File: config.mk
export PLATFORM = asap7
export DESIGN_NAME = ram_cmd_arbiter
export DESIGN_NICKNAME = d
export VERILOG_FILES = /design/src/rtl/ram_ctrl_pkg.sv /design/src/rtl/rr_arb2.sv /design/src/rtl/ram_cmd_arbiter.sv
export SDC_FILE = /design/constraint.sdc
export NUM_CORES = 1
export LEC_CHECK = 0
export BUFFER_PORTS_ARGS = -buffer_cell BUFx2_ASAP7_75t_R
export CAP_MARGIN = 20
export CORE_UTILIZATION = 54
export CORNER = BC
export CTS_BUF_LIST = BUFx2_ASAP7_75t_R
export CTS_CLUSTER_SIZE = 28
export DETAILED_ROUTE_END_ITERATION = 8
export PLACE_DENSITY = 0.88
export SLEW_MARGIN = 20
export SYNTH_ARGS = -nofsm -noshare
export SYNTH_HDL_FRONTEND = slang
export SYNTH_SLANG_ARGS = --single-unit
export TNS_END_PERCENT = 5
File: constraint.sdc
# times in ps, capacitances in fF
create_clock -name clk -period 460 [get_ports clk]
set_input_delay 46 -clock clk [delete_from_list [all_inputs] [get_ports clk]]
set_output_delay 46 -clock clk [all_outputs]
set_load 2 [all_outputs]
File: src/rtl/ram_ctrl_pkg.sv
// ram_ctrl_pkg
// Shared definitions for the RAM command path: the 2-bit opcodes carried in
// ram_din[9:8], the command-arbiter FSM state encoding and a small helper
// that packs an opcode and an 8-bit payload into a RAM command word.
package ram_ctrl_pkg;

    localparam logic [1:0] OP_WR_ADDR = 2'b00;
    localparam logic [1:0] OP_WR_DATA = 2'b01;
    localparam logic [1:0] OP_RD_ADDR = 2'b10;
    localparam logic [1:0] OP_RD_DATA = 2'b11;

    localparam int CMD_W  = 10;
    localparam int DATA_W = 8;

    typedef enum logic [2:0] {
        IDLE    = 3'd0,
        WR_ADDR = 3'd1,
        WR_DATA = 3'd2,
        RD_ADDR = 3'd3,
        RD_CMD  = 3'd4,
        RD_WAIT = 3'd5
    } arb_state_t;

    // Build a RAM command word: opcode in the top two bits, payload below.
    function automatic logic [CMD_W-1:0] make_cmd(input logic [1:0] op,
                                                  input logic [DATA_W-1:0] payload);
        return {op, payload};
    endfunction

endpackage

File: src/rtl/rr_arb2.sv
// rr_arb2
// Two-way round-robin selector, purely combinational.
//   req   [1:0] : request bits
//   last        : index of the requester granted most recently
//   grant [1:0] : one-hot grant (all zero when nothing is requested)
//   valid       : some requester is granted
// A lone request always wins; on a tie the requester that was not granted
// last wins.
module rr_arb2 (
    input  logic [1:0] req,
    input  logic       last,
    output logic [1:0] grant,
    output logic       valid
);

    // Tie-break toward the requester that did not win last time.
    always_comb begin
        grant = 2'b00;
        case (req)
            2'b01:   grant = 2'b01;
            2'b10:   grant = 2'b10;
            2'b11: begin
                if (last) begin
                    grant = 2'b01;
                end else begin
                    grant = 2'b10;
                end
            end
            default: grant = 2'b00;
        endcase
    end

    assign valid = |req;

endmodule

File: src/rtl/ram_cmd_arbiter.sv
// ram_cmd_arbiter
// Arbitrates two requesters onto a single serial RAM command port. A write
// is sent as an address command followed by a data command; a read as an
// address command followed by a read command, after which the block waits
// for ram_tx_valid or gives up after TIMEOUT_CYCLES cycles and flags err.
// Ports:
//   clk, rst_n          : clock, asynchronous active-low reset
//   req, we             : per-requester request / direction (1 = write)
//   addr, wdata         : requester n fields at [8n+7:8n]
//   ack                 : one-cycle completion pulse to the granted requester
//   rdata, err          : read data / read-timeout flag, valid with ack
//   ram_din, ram_rx_valid : RAM command word and strobe
//   ram_dout, ram_tx_valid: RAM read data and its valid level
// ack/rdata/err are decoded from registered state so that ack drops on the
// same edge at which the requester releases req; the RAM command outputs
// are likewise a pure decode of registered state and latched fields.
module ram_cmd_arbiter
    import ram_ctrl_pkg::*;
#(
    parameter int TIMEOUT_CYCLES = 8,
    parameter int N_REQ          = 2   // only two requesters are supported
) (
    input  logic                 clk,
    input  logic                 rst_n,
    input  logic [N_REQ-1:0]     req,
    input  logic [N_REQ-1:0]     we,
    input  logic [8*N_REQ-1:0]   addr,
    input  logic [8*N_REQ-1:0]   wdata,
    output logic [N_REQ-1:0]     ack,
    output logic [7:0]           rdata,
    output logic                 err,
    output logic [9:0]           ram_din,
    output logic                 ram_rx_valid,
    input  logic [7:0]           ram_dout,
    input  logic                 ram_tx_valid
);

    localparam int             CW       = $clog2(TIMEOUT_CYCLES + 1);
    localparam logic [CW-1:0]  TMO_LAST = CW'(TIMEOUT_CYCLES - 1);
    localparam logic [CW-1:0]  TMO_ONE  = CW'(1'b1);

    arb_state_t     state_r;
    arb_state_t     state_n_s;
    logic           prio_r;       // requester holding priority on a tie
    logic           gnt_r;        // index of the requester being served
    logic [7:0]     addr_r;
    logic [7:0]     wdata_r;
    logic [CW-1:0]  tmo_cnt_r;

    logic [1:0]     arb_grant_s;
    logic           arb_valid_s;
    logic           gnt_idx_s;
    logic           load_s;
    logic           tmo_clr_s;
    logic           tmo_inc_s;
    logic [1:0]     ack_s;
    logic [7:0]     rdata_s;
    logic           err_s;
    logic [9:0]     cmd_s;
    logic           cmd_valid_s;
    logic [1:0]     ack_gnt_s;

    // The arbiter wants the last winner; that is simply the non-priority one.
    rr_arb2 u_rr_arb2 (
        .req   (req),
        .last  (~prio_r),
        .grant (arb_grant_s),
        .valid (arb_valid_s)
    );

    assign gnt_idx_s = arb_grant_s[1];
    assign ack_gnt_s = gnt_r ? 2'b10 : 2'b01;

    // State register, transaction latches, priority pointer and timeout counter.
    always_ff @(posedge clk or negedge rst_n) begin
        if (!rst_n) begin
            state_r   <= IDLE;
            prio_r    <= 1'b0;
            gnt_r     <= 1'b0;
            addr_r    <= 8'h00;
            wdata_r   <= 8'h00;
            tmo_cnt_r <= '0;
        end else begin
            state_r <= state_n_s;
            if (load_s) begin
                // The pointer only moves when a grant is actually made.
                prio_r  <= ~gnt_idx_s;
                gnt_r   <= gnt_idx_s;
                addr_r  <= addr[{gnt_idx_s, 3'b000} +: 8];
                wdata_r <= wdata[{gnt_idx_s, 3'b000} +: 8];
            end
            if (tmo_clr_s) begin
                tmo_cnt_r <= '0;
            end else if (tmo_inc_s) begin
                tmo_cnt_r <= tmo_cnt_r + TMO_ONE;
            end
        end
    end

    // Next-state and output decode; everything idles at zero by default.
    always_comb begin
        state_n_s   = state_r;
        load_s      = 1'b0;
        tmo_clr_s   = 1'b0;
        tmo_inc_s   = 1'b0;
        ack_s       = 2'b00;
        rdata_s     = 8'h00;
        err_s       = 1'b0;
        cmd_s       = 10'h000;
        cmd_valid_s = 1'b0;
        case (state_r)
            IDLE: begin
                if (arb_valid_s) begin
                    load_s = 1'b1;
                    if (we[gnt_idx_s]) begin
                        state_n_s = WR_ADDR;
                    end else begin
                        state_n_s = RD_ADDR;
                    end
                end else begin
                    state_n_s = IDLE;
                end
            end
            WR_ADDR: begin
                cmd_valid_s = 1'b1;
                cmd_s       = make_cmd(OP_WR_ADDR, addr_r);
                state_n_s   = WR_DATA;
            end
            WR_DATA: begin
                cmd_valid_s = 1'b1;
                cmd_s       = make_cmd(OP_WR_DATA, wdata_r);
                ack_s       = ack_gnt_s;
                state_n_s   = IDLE;
            end
            RD_ADDR: begin
                cmd_valid_s = 1'b1;
                cmd_s       = make_cmd(OP_RD_ADDR, addr_r);
                state_n_s   = RD_CMD;
            end
            RD_CMD: begin
                cmd_valid_s = 1'b1;
                cmd_s       = make_cmd(OP_RD_DATA, 8'h00);
                tmo_clr_s   = 1'b1;
                state_n_s   = RD_WAIT;
            end
            RD_WAIT: begin
                if (ram_tx_valid) begin
                    ack_s     = ack_gnt_s;
                    rdata_s   = ram_dout;
                    state_n_s = IDLE;
                end else if (tmo_cnt_r == TMO_LAST) begin
                    // Give up: complete the read with an error and zero data.
                    ack_s     = ack_gnt_s;
                    err_s     = 1'b1;
                    state_n_s = IDLE;
                end else begin
                    tmo_inc_s = 1'b1;
                    state_n_s = RD_WAIT;
                end
            end
            default: begin
                state_n_s = IDLE;
            end
        endcase
    end

    assign ack          = ack_s;
    assign rdata        = rdata_s;
    assign err          = err_s;
    assign ram_din      = cmd_s;
    assign ram_rx_valid = cmd_valid_s;

endmodule

== After elaboration in Yosys (flattened, before gate mapping) ==
Index checks and enable logic that the tools add are counted.
Word-level totals
  bits in registers: 25
  input bits: 47
  output and inout bits: 22
  word-level logic and storage cells: 52
Operators by class
  add/sub/neg operators: 1
  magnitude comparators: 1
  equal/unequal tests: 9
  shifts and indexed selects: 2
  muxes and demuxes: 28
  bitwise operators: 1
  reductions and logical operators: 4
Operators by type and width (count)
  $pmux W10 S4: 1
  $shiftx A16 B5 Y8: 2
  $mux W8: 2
  $pmux W3 S5: 1
  $mux W1: 12
  $mux W2: 5
  $mux W3: 3
  $mux W4: 2
  $eq A3 B2 Y1 const B: 2
  $eq A3 B3 Y1 const B: 2
  $pmux W2 S3: 1
  $add A4 B1 Y4 const B: 1
  $eq A2 B2 Y1 const B: 2
  $eq A4 B3 Y1 const B: 1
  $pmux W2 S2: 1
  $reduce_or A4 Y1: 1
  $eq A3 B1 Y1 const B: 1
  $logic_not A3 Y1: 1
  $eq A2 B1 Y1 const B: 1
  $lt A1 B2 Y1 const B: 1
  $reduce_bool A2 Y1: 1
  $reduce_or A2 Y1: 1
  $not A1 Y1: 1

== Longest topological paths before layout ==
Gate-level depths: netlist (run 1).
  depth in word-level cells: 7
  mapped depth: 6
  gate-level depth less buffers: 4

== By module ==
From an unflattened synthesis (run 1), not the netlist that was laid out.
Unflattened totals
  cells, all modules: 171
  area, all modules: 23.270 um^2
Modules (own cells, without submodules)
  ram_cmd_arbiter: times used 1, cells each 167, area each 22.876 um^2, seq. area each 9.477 um^2
  rr_arb2: times used 1, cells each 4, area each 0.394 um^2, seq. area each 0.000 um^2

== Worst setup path after synthesis (run 1) ==
No wires, ideal clock.
  path type: register to output
  start: register state_r[0]
  end: output ack[0]
  data arrival time: 158.3 ps
  required time: 414.0 ps
  slack: 255.7 ps
  stages on the path, launching flop included: 6
  buffers on the path: 1
  path through: DFFASRHQNx1 > INVx1 > OR3x1 > BUFx3 > OA211x2 > NOR2x1
On the way
  cells in the longest elaborated chain, start to end: 2
  elaborated cells on any way between the ends: 3
  those cells by class: eq/ne (2); mux (1)
Ends and longest elaborated chain
  start: declaration: line ram_cmd_arbiter.sv:42  | arb_state_t state_r;
  start signal: assignment: line ram_cmd_arbiter.sv:84  | state_r <= state_n_s;
  $eq A3 B3 Y1 or $eq A3 B2 Y1 (tied branches): line ram_cmd_arbiter.sv:111  | case (state_r)
  $pmux W2 S2 *: line ram_cmd_arbiter.sv:111
  end: declaration: line ram_cmd_arbiter.sv:29  | output logic [N_REQ-1:0] ack,
Mark *: on every way between the ends. The rest lies on a longest branch, timed or not.

== Final worst setup path (run 1) ==
  start: register state_r[2]
  end: output ack[0]
Same word-level chain as after synthesis.

==> results of run 1 <==
==> cell usage in the layout (no fill, tap or decap), drive strengths merged, types with 5 or more instances in the layout <==
cell and count:
BUF 71, TIEHI 25, AO222 16, DFFASRHQN 25, NOR2 5, AND2 8
INV 28, NAND2 6, AND3 7, OAI22 8
==> through the flow <==
step | power, W | std cells | setup WS (ps)
floorplan | 0.000354 | 159 | 256
global placement | 0.000383 | 262 | 211
detailed placement | 0.000388 | 262 | 206
CTS | 0.000423 | 266 | 160
global route | 0.000437 | 266 | 149
finish | 0.000423 | 266 | 158
==> routing by layer <==
metal	share of wire, %	global-route usage [%]	vias up
M1	-	-	636
M5	7.7	4.29	0
M6	0	0	0
M2	33	19.0	899
M3	45	16.4	181
M4	14	3.65	36
M7	0	0	-
==> report_power, final <==
part	internal, W	leakage, nW	switching, W
logic	0.000111	8.65	0.000105
registers	0.000129	2.82	0.0000404
clock network	0.0000105	0.196	0.0000266
total	0.000251	11.7	0.000172
==> worst max-delay path, cell delays in order (launching register included) <==
cell         delay (ps)
DFFASRHQNx1          69
INVx1                15
OR3x1                53
OA211x2              53
NOR2x1                9
BUFx2                16
==> final cells by class <==
cell class / instances / area (µm²)
timing repair buffer: 68 / 4.96
clock buffer: 3 / 0.219
tap: 44 / 1.28
tie: 25 / 1.09
sequential: 25 / 9.48
clock inverter: 1 / 0.0875
fill: 201 / 9.21
inverter: 27 / 1.18
multi-input combinational: 73 / 8.73
==> cell families after synthesis <==
family,share of synthesized area (%)
and+or+nand+nor,15.9
DFF,46.1
xor gates and xnor gates,0.781
AOI/OAI and AO/OA,25.8
other,0.213
buffers and inverters,11.1
==> flip-flops by register name, summed over array words and instances (netlist names) <==
register and flops:
addr_r 8, wdata_r 8, tmo_cnt_r 4, state_r 3, gnt_r 1, prio_r 1
==> worst max path at each step <==
stage                    start     end  slack [ps]  cells after the start
floorplan           state_r[0]  ack[0]         256                      5
global placement    state_r[2]  ack[1]         211                      5
detailed placement  state_r[2]  ack[0]         206                      5
CTS                 state_r[2]  ack[0]         160                      5
global route        state_r[2]  ack[0]         149                      5
finish              state_r[2]  ack[0]         158                      5
==> out/metrics.cfg, run 1 <==
[timing]
slew_headroom_pct=67.7
tightestPinTransition_ps=103
rsz0062_at_grt=false
setup-tns-final_ps=0
setup-violations-final=0
hold_slack_ps=13.9
drv_slew=0
post-route-period-util_pct=65.6
finalHoldViolCount=0
fin_skew_ps=3.95
clock.fmax_ghz=3.31
period_minus_slack_ps=302

[place]
place_congestion=0.523
hpwl_um=371
dpl_cell_area_um2=26.7
numPortBuffers=68

[clocking]
path_clk_slew_ps=32
cts_setup_buffers=0
cts_buffers=3
clk_latency_ps=38
h-tree-depth=1
cts_resized=0
clk_path_buf_depth=2
cts_sinks=25
ctsHoldBuffers=0
cts_root_buf=BUFx2
cts_tree=built

[logic_synthesis]
synth_warnings=1
ys_ff_latch=25
netlist_top_cells_area=DFFASRHQNx1, AO222x2, INVx1, OAI22x1, AND2x2
yosys.cell_types.count=24
ys_async_sr_fraction_pct=100
yosys.area.top_type=DFFASRHQNx1
synth_top_area_share_pct=46.1
synth.cell_area_um2=20.5
netlist_instances=135
synth-seq-area-share_pct=46.1
yosys-top-cells-count=INVx1, DFFASRHQNx1, AO222x2
avgSynthCellArea_um2=0.152
yosysMostFrequentCell=INVx1
yosys_most_used_dff=DFFASRHQNx1

[layout]
diodes=0
utilization_pct=74.6
nets=270
stdcell_area_um2=27.0
drive_above_1_share_pct=46.8
synthToLayoutAreaGrowth_pct=31.6

[drt]
ant_nets=0
vias_per_cell=6.59
wire_per_inst_um=1.76
drc=0
drtIter0Drc=75
drtPass1Iterations=4
drt-m2-wl_um=152
wl_m3_um=210
m4WireLength_um=67
vias=1752
routed_wl_um=467

[global_route]
gr-usage-all-layers_pct=8.74
grt_first_pass_wirelength_um=742
first_global_vias=1626
grt_max_degree=26
overflow=0

[status]
outcome=finished, final reports clean

[setup_path]
r2r-start=state_r[2]
crit_path_end_kind=output port
cp-start-kind=register
reg2reg_depth=4
reg2reg_slack_ps=254
timing.rr.end=state_r[0]
required_ps=414
cp.arrival_ps=256
cp_max_fo=10
criticalPathCategory=reg -> out

[floorplan]
start_util_pct=56.7
num_rows=22
chipHeight_um=8.17
die_x_um=8.17
core_um2=36.2
die_area_um2=66.7
pin_count=69

[run]
max-cap-violations=0

[power_and_ir_drop]
vdd_drop_max_uv=4390
power-per-cell-area_nw_per_um2=15600
leakage_nw=11.7

[hold_path]
hold_class=in -> async

(Power assumes the default switching activity.)
==> inputs of run 2 (changes only) <==
--- a/config.mk
+++ b/config.mk
@@ -7,12 +7,12 @@
 export LEC_CHECK = 0
 export BUFFER_PORTS_ARGS = -buffer_cell BUFx2_ASAP7_75t_R
 export CAP_MARGIN = 20
-export CORE_UTILIZATION = 54
+export CORE_UTILIZATION = 45
 export CORNER = BC
 export CTS_BUF_LIST = BUFx2_ASAP7_75t_R
 export CTS_CLUSTER_SIZE = 28
 export DETAILED_ROUTE_END_ITERATION = 8
-export PLACE_DENSITY = 0.88
+export PLACE_DENSITY = 0.79
 export SLEW_MARGIN = 20
 export SYNTH_ARGS = -nofsm -noshare
 export SYNTH_HDL_FRONTEND = slang
==> constraint.sdc (replaced) <==
# times in ps, capacitances in fF
create_clock -name clk -period 248 [get_ports clk]
set_input_delay 24.8 -clock clk [delete_from_list [all_inputs] [get_ports clk]]
set_output_delay 24.8 -clock clk [all_outputs]
set_load 2 [all_outputs]
==> run 2 against run 1 <==
Clock power rose by 81%. Register-to-register slack got worse by 190 ps. Cell count up 3.4%. Count of clock-buffer cells in the layout increased by 1. Global-route usage shrank 1.3 points. Die area rose by 15%. Clock skew down 1.2 ps. Sequential share of layout area down 0.63 points. Non-clock buffer count increased by 5. Power rose by 86%. Routed wire length down 2.8%. Largest power group unchanged.
==> out/metrics.cfg, run 2 (synthesized netlist as in run 1, its figures left out) <==
[timing]
fin_skew_ps=2.77  ; -1.18 ps
setup-tns-final_ps=0  ; unchanged
tightestPinTransition_ps=83.2  ; -20.1 ps
setup_slack_ps=22.1  ; -136 ps
drv_slew=0  ; unchanged
setup-violations-final=0  ; unchanged
slew_headroom_pct=74.0  ; +6.3 points
clock.fmax_ghz=4.43
period_minus_slack_ps=226
hold_slack_ps=1.91  ; -12.0 ps
finalHoldViolCount=0  ; unchanged
rsz0062_at_grt=false
post-route-period-util_pct=91.1

[floorplan]
chipHeight_um=8.76  ; +7.2%
num_rows=24  ; +9.1%
core_um2=43.4  ; +20%
die_area_um2=76.7  ; +15%
pin_count=69  ; unchanged
start_util_pct=47.3  ; -9.3 points
die_x_um=8.76  ; +7.2%

[run]
max-cap-violations=0  ; unchanged

[hold_path]
min_from=we[1]
hold_class=in -> reg
hold_depth=3

[layout]
layout_common_cells=BUFx2, INVx1, DFFASRHQNx1, TIEHIx1, AO222x2
nets=275  ; +1.9%
largestRegisters=addr_r: 8 flops, wdata_r: 8 flops, tmo_cnt_r: 4 flops
stdcell_area_um2=27.5  ; +1.8%
multiInputGateArea_um2=8.73  ; unchanged
layout_commonest_cell=BUFx2
fill_cells=232  ; +15%
regArea_um2=9.48  ; unchanged
diodes=0  ; unchanged
utilization_pct=63.4  ; -11 points
drive_above_1_share_pct=48.0  ; +1.2 points
synthToLayoutAreaGrowth_pct=34.0

[setup_path]
required_ps=223  ; -191 ps
reg2reg_depth=4  ; unchanged
cp-start-kind=register
criticalPathCategory=reg -> out
startpoint=state_r[2]
cp.arrival_ps=201  ; -55 ps
cp_max_fo=10  ; unchanged
r2r-start=state_r[2]
crit_path_end_kind=output port

[place]
pre_cts_ws_ps=62.3  ; -143 ps
hpwl_um=352  ; -5.0%
place_congestion=0.519  ; -0.88%
numPortBuffers=68  ; unchanged
dpl_cell_area_um2=27.0  ; +1.1%

[global_route]
grt_first_pass_wirelength_um=731  ; -1.5%
grt-busiest-layer=M2
grt_use_m4_pct=2.90  ; -0.76 points
grt_max_degree=26  ; unchanged
overflow=0  ; unchanged
gr-usage-all-layers_pct=7.46  ; -1.3 points
grtUsagem2_pct=16.8  ; -2.2 points
first_global_vias=1649  ; +1.4%
use_m3_pct=13.1  ; -3.3 points

[power_and_ir_drop]
vdd_drop_max_uv=4780  ; +9.0%
switchingPower_w=0.000314  ; +82%
leakage_nw=12.0  ; +2.8%
netSwitchingFraction_pct=39.9  ; -0.80 points
power-per-cell-area_nw_per_um2=28600  ; +83%
p_seq_share_pct=39.7  ; -0.4 points
clkPwrFrac_pct=8.6  ; -0.2 points
combPwrFrac_pct=51.8  ; +0.6 points
internal_power_w=0.000473  ; +89%

[drt]
drtIter0Drc=54  ; -28%
drtPass1Iterations=4  ; unchanged
ant_nets=0  ; unchanged
routed_wl_um=454  ; -2.8%
drc=0  ; unchanged
vias=1696  ; -3.2%
wire_per_inst_um=1.65  ; -6.0%
vias_per_cell=6.17  ; -6.4%

[clocking]
cts_resized=0  ; unchanged
cts_root_buf=BUFx2
cts_setup_buffers=0  ; unchanged
ctsHoldBuffers=1  ; +1
clk_latency_ps=36  ; -2 ps
path_clk_slew_ps=30  ; about the same
clk_path_buf_depth=2  ; unchanged
cts_buffers=3  ; unchanged
cts_sinks=25  ; unchanged
cts_tree=built
h-tree-depth=1  ; unchanged

[status]
outcome=finished, final reports clean

run 2: final cells by class:
class / count / area share, %
inverter: 27 / 4.29
tie: 25 / 3.97
sequential: 25 / 34.4
multi-input combinational: 73 / 31.7
tap: 48 / 5.08
clock buffer: 4 / 1.06
timing repair buffer: 73 / 19.4
run 2: worst max-delay path, stage by stage (launching register included):
cell	delay, ps
DFFASRHQNx1	68
INVx1	14
OR3x1	24
BUFx3	24
OAI22x1	13
BUFx2	19
run 2: power by group through the flow:
stage | registers, W | logic, W | clock network [W]
2_1_floorplan | 0.000295 | 0.000361 | 0
3_3_place_gp | 0.000316 | 0.000406 | 0
3_5_place_dp | 0.000317 | 0.000406 | 0
4_1_cts | 0.000312 | 0.000409 | 0.0000682
5_1_grt | 0.000317 | 0.000428 | 0.0000717
6_report | 0.000312 | 0.000407 | 0.0000673
run 2: final timing paths:
path                                end  slack [ps]
max in group asynchronous    wdata_r[7]         222
setup / recovery             ram_din[2]          22
hold / removal               state_r[1]           2
hold reg to reg                  prio_r          43
setup reg to reg             state_r[1]          59
min in group asynchronous  tmo_cnt_r[3]           6
run 2: stage by stage:
| stage | total power (W) | instances |
|---|---|---|
| after global routing | 0.000817 | 275 |
| after global placement | 0.000722 | 268 |
| final | 0.000786 | 275 |
| after floorplan | 0.000656 | 159 |
| after CTS | 0.000789 | 273 |
| after detailed placement | 0.000723 | 268 |
run 2: layer usage:
layer  vias to the layer above  wire length (µm)
M1                         646                 -
M7                           -                 0
M6                           0                 0
M3                         146               203
M2                         857               153
M4                          47                58
M5                           0                39
==> inputs of run 3 (changes only) <==
--- a/config.mk
+++ b/config.mk
@@ -13,7 +13,8 @@
 export CTS_CLUSTER_SIZE = 28
 export DETAILED_ROUTE_END_ITERATION = 8
 export PLACE_DENSITY = 0.79
-export SLEW_MARGIN = 20
+export REMOVE_ABC_BUFFERS = 1
+export SETUP_SLACK_MARGIN = 10.0
 export SYNTH_ARGS = -nofsm -noshare
 export SYNTH_HDL_FRONTEND = slang
 export SYNTH_SLANG_ARGS = --single-unit
==> run 3 against run 2 <==
Clock power down 6.2%. Global-route usage down 0.27 points. Critical path depth unchanged. Combinational power about the same. Critical path type unchanged. Largest cell class unchanged. Routed wire length down 2.9%.
==> out/metrics.cfg, run 3 (synthesized netlist as in run 1, its figures left out) <==
[status]
outcome=finished, final reports clean

[layout]
diodes=0  ; unchanged
nets=274  ; -0.36%
layout_commonest_cell=BUFx2
layout_common_cells=BUFx2, INVx1, DFFASRHQNx1, TIEHIx1, AO222x2
largestRegisters=addr_r: 8 flops, wdata_r: 8 flops, tmo_cnt_r: 4 flops
drive_above_1_share_pct=47.8  ; -0.23 points
synthToLayoutAreaGrowth_pct=33.5

[clocking]
cts_root_buf=BUFx2
h-tree-depth=1  ; unchanged
cts_buffers=3  ; unchanged
cts_sinks=25  ; unchanged
clk_latency_ps=36  ; about the same
clk_path_buf_depth=2  ; unchanged
path_clk_slew_ps=31  ; about the same
cts_tree=built

[setup_path]
cp.arrival_ps=202  ; about the same
required_ps=223  ; about the same
crit_path_end_kind=output port
cpPeakStageDelay_ps=68  ; about the same
path_delay_family=flip-flops
cp-start-kind=register
cp_num_buf_inv=3  ; unchanged
criticalPathCategory=reg -> out
cp_max_fo=10  ; unchanged
crit_slowest_cell=DFFASRHQNx1
crit_chain=INVx1 -> OR3x1 -> BUFx3 -> OAI22x1 -> BUFx2

[timing]
setup_slack_ps=21.1  ; -1.01 ps
setup-violations-final=0  ; unchanged
tightestPinTransition_ps=98.6  ; +15.4 ps
setup-tns-final_ps=0  ; unchanged
fin_skew_ps=3.52  ; +0.750 ps
rsz0062_at_grt=false
drv_slew=0  ; unchanged
finalHoldViolCount=0  ; unchanged
post-route-period-util_pct=91.5  ; +0.41 points
period_minus_slack_ps=227  ; +1.01 ps
clock.fmax_ghz=4.41  ; -0.44%
slew_headroom_pct=69.2  ; -4.8 points

[drt]
vias=1697  ; +0.059%
drtIter0Drc=41  ; -24%
drc=0  ; unchanged
vias_per_cell=6.19  ; +0.42%
wl_m3_um=180  ; -11%
drtPass1Iterations=4  ; unchanged
wire_per_inst_um=1.61  ; -2.5%
ant_nets=0  ; unchanged
m4WireLength_um=88  ; +52%
routed_wl_um=441  ; -2.9%
drt-m2-wl_um=151  ; -1.3%

[floorplan]
die_area_um2=76.7  ; unchanged
chipHeight_um=8.76  ; unchanged
die_x_um=8.76  ; unchanged
pin_count=69  ; unchanged
start_util_pct=47.3  ; unchanged
num_rows=24  ; unchanged
core_um2=43.4  ; unchanged

[power_and_ir_drop]
leakage_nw=11.9  ; -0.87%
power_w=0.000780  ; -0.84%
power-per-cell-area_nw_per_um2=28400  ; -0.47%
vdd_drop_max_uv=4460  ; -6.8%

[place]
hpwl_um=349  ; -1.1%
numPortBuffers=68  ; unchanged
pre_cts_ws_ps=46.5  ; -15.8 ps
place_congestion=0.504  ; -2.9%

[global_route]
grt_first_pass_wirelength_um=717  ; -1.9%
gr-usage-all-layers_pct=7.19  ; -0.27 points
first_global_vias=1671  ; +1.3%
grt_max_degree=26  ; unchanged
overflow=0  ; unchanged

[run]
max-cap-violations=0  ; unchanged

[hold_path]
hold_class=in -> reg

[run 3: cell count changes in the layout (fill, tap and decap cells not counted), sizes merged]
cell,before,now
BUF,77,75
INV,27,28
[run 3: final cells by class]
type	count	area (µm²)
Sequential cell	25	9.48
Timing Repair Buffer	72	5.26
Clock buffer	3	0.219
Tap cell	48	1.40
Multi-Input combinational cell	73	8.73
Inverter	27	1.18
Fill cell	256	16.0
Tie cell	25	1.09
Clock inverter	1	0.0583
[run 3: path summary, 6_finish.rpt]
| kind | startpoint | end | slack [ps] | depth (start not counted) |
|---|---|---|---|---|
| max in group asynchronous | rst_n | addr_r[3] | 221 | 2 |
| setup reg to reg | state_r[2] | state_r[0] | 42 | 4 |
| min in group asynchronous | rst_n | tmo_cnt_r[0] | 5 | 2 |
| hold / removal | wdata[6] | wdata_r[6] | 2 | 2 |
| hold reg to reg | gnt_r | gnt_r | 43 | 1 |
| setup / recovery | state_r[2] | ram_din[0] | 21 | 5 |
[run 3: power breakdown]
part | switching (W) | leakage [nW] | internal (W)
clock | 0.0000451 | 0.163 | 0.0000180
combinational | 0.000196 | 8.90 | 0.000209
sequential | 0.0000723 | 2.82 | 0.000239
total | 0.000314 | 11.9 | 0.000466
[run 3: stage by stage]
step	utilization [%]	hold slack [ps]	area (µm²)	std cells
3_3_place_gp	62.1	39.4	26.9	267
5_1_grt	63.2	0.217	27.4	274
4_1_cts	62.9	0.606	27.3	272
3_5_place_dp	62.1	39.4	26.9	267
2_1_floorplan	-	7.90	20.5	150
6_report	63.2	2.10	27.4	274
[run 3: timing repair]
action | CTS | global route
hold buffers | 1 | 2
resized for setup | 0 | 0
setup buffers | 0 | 0
endpoints found under the hold margin | 25 | 2
[run 3: metal layers]
layer / share of wire (%) / GRT usage [%] / vias up
M5: 4.5 / 2.08 / 0
M7: 0 / 0 / -
M2: 34 / 15.2 / 901
M4: 20 / 5.25 / 22
M3: 41 / 13.0 / 130
M1: - / - / 644
M6: 0 / 0 / 0
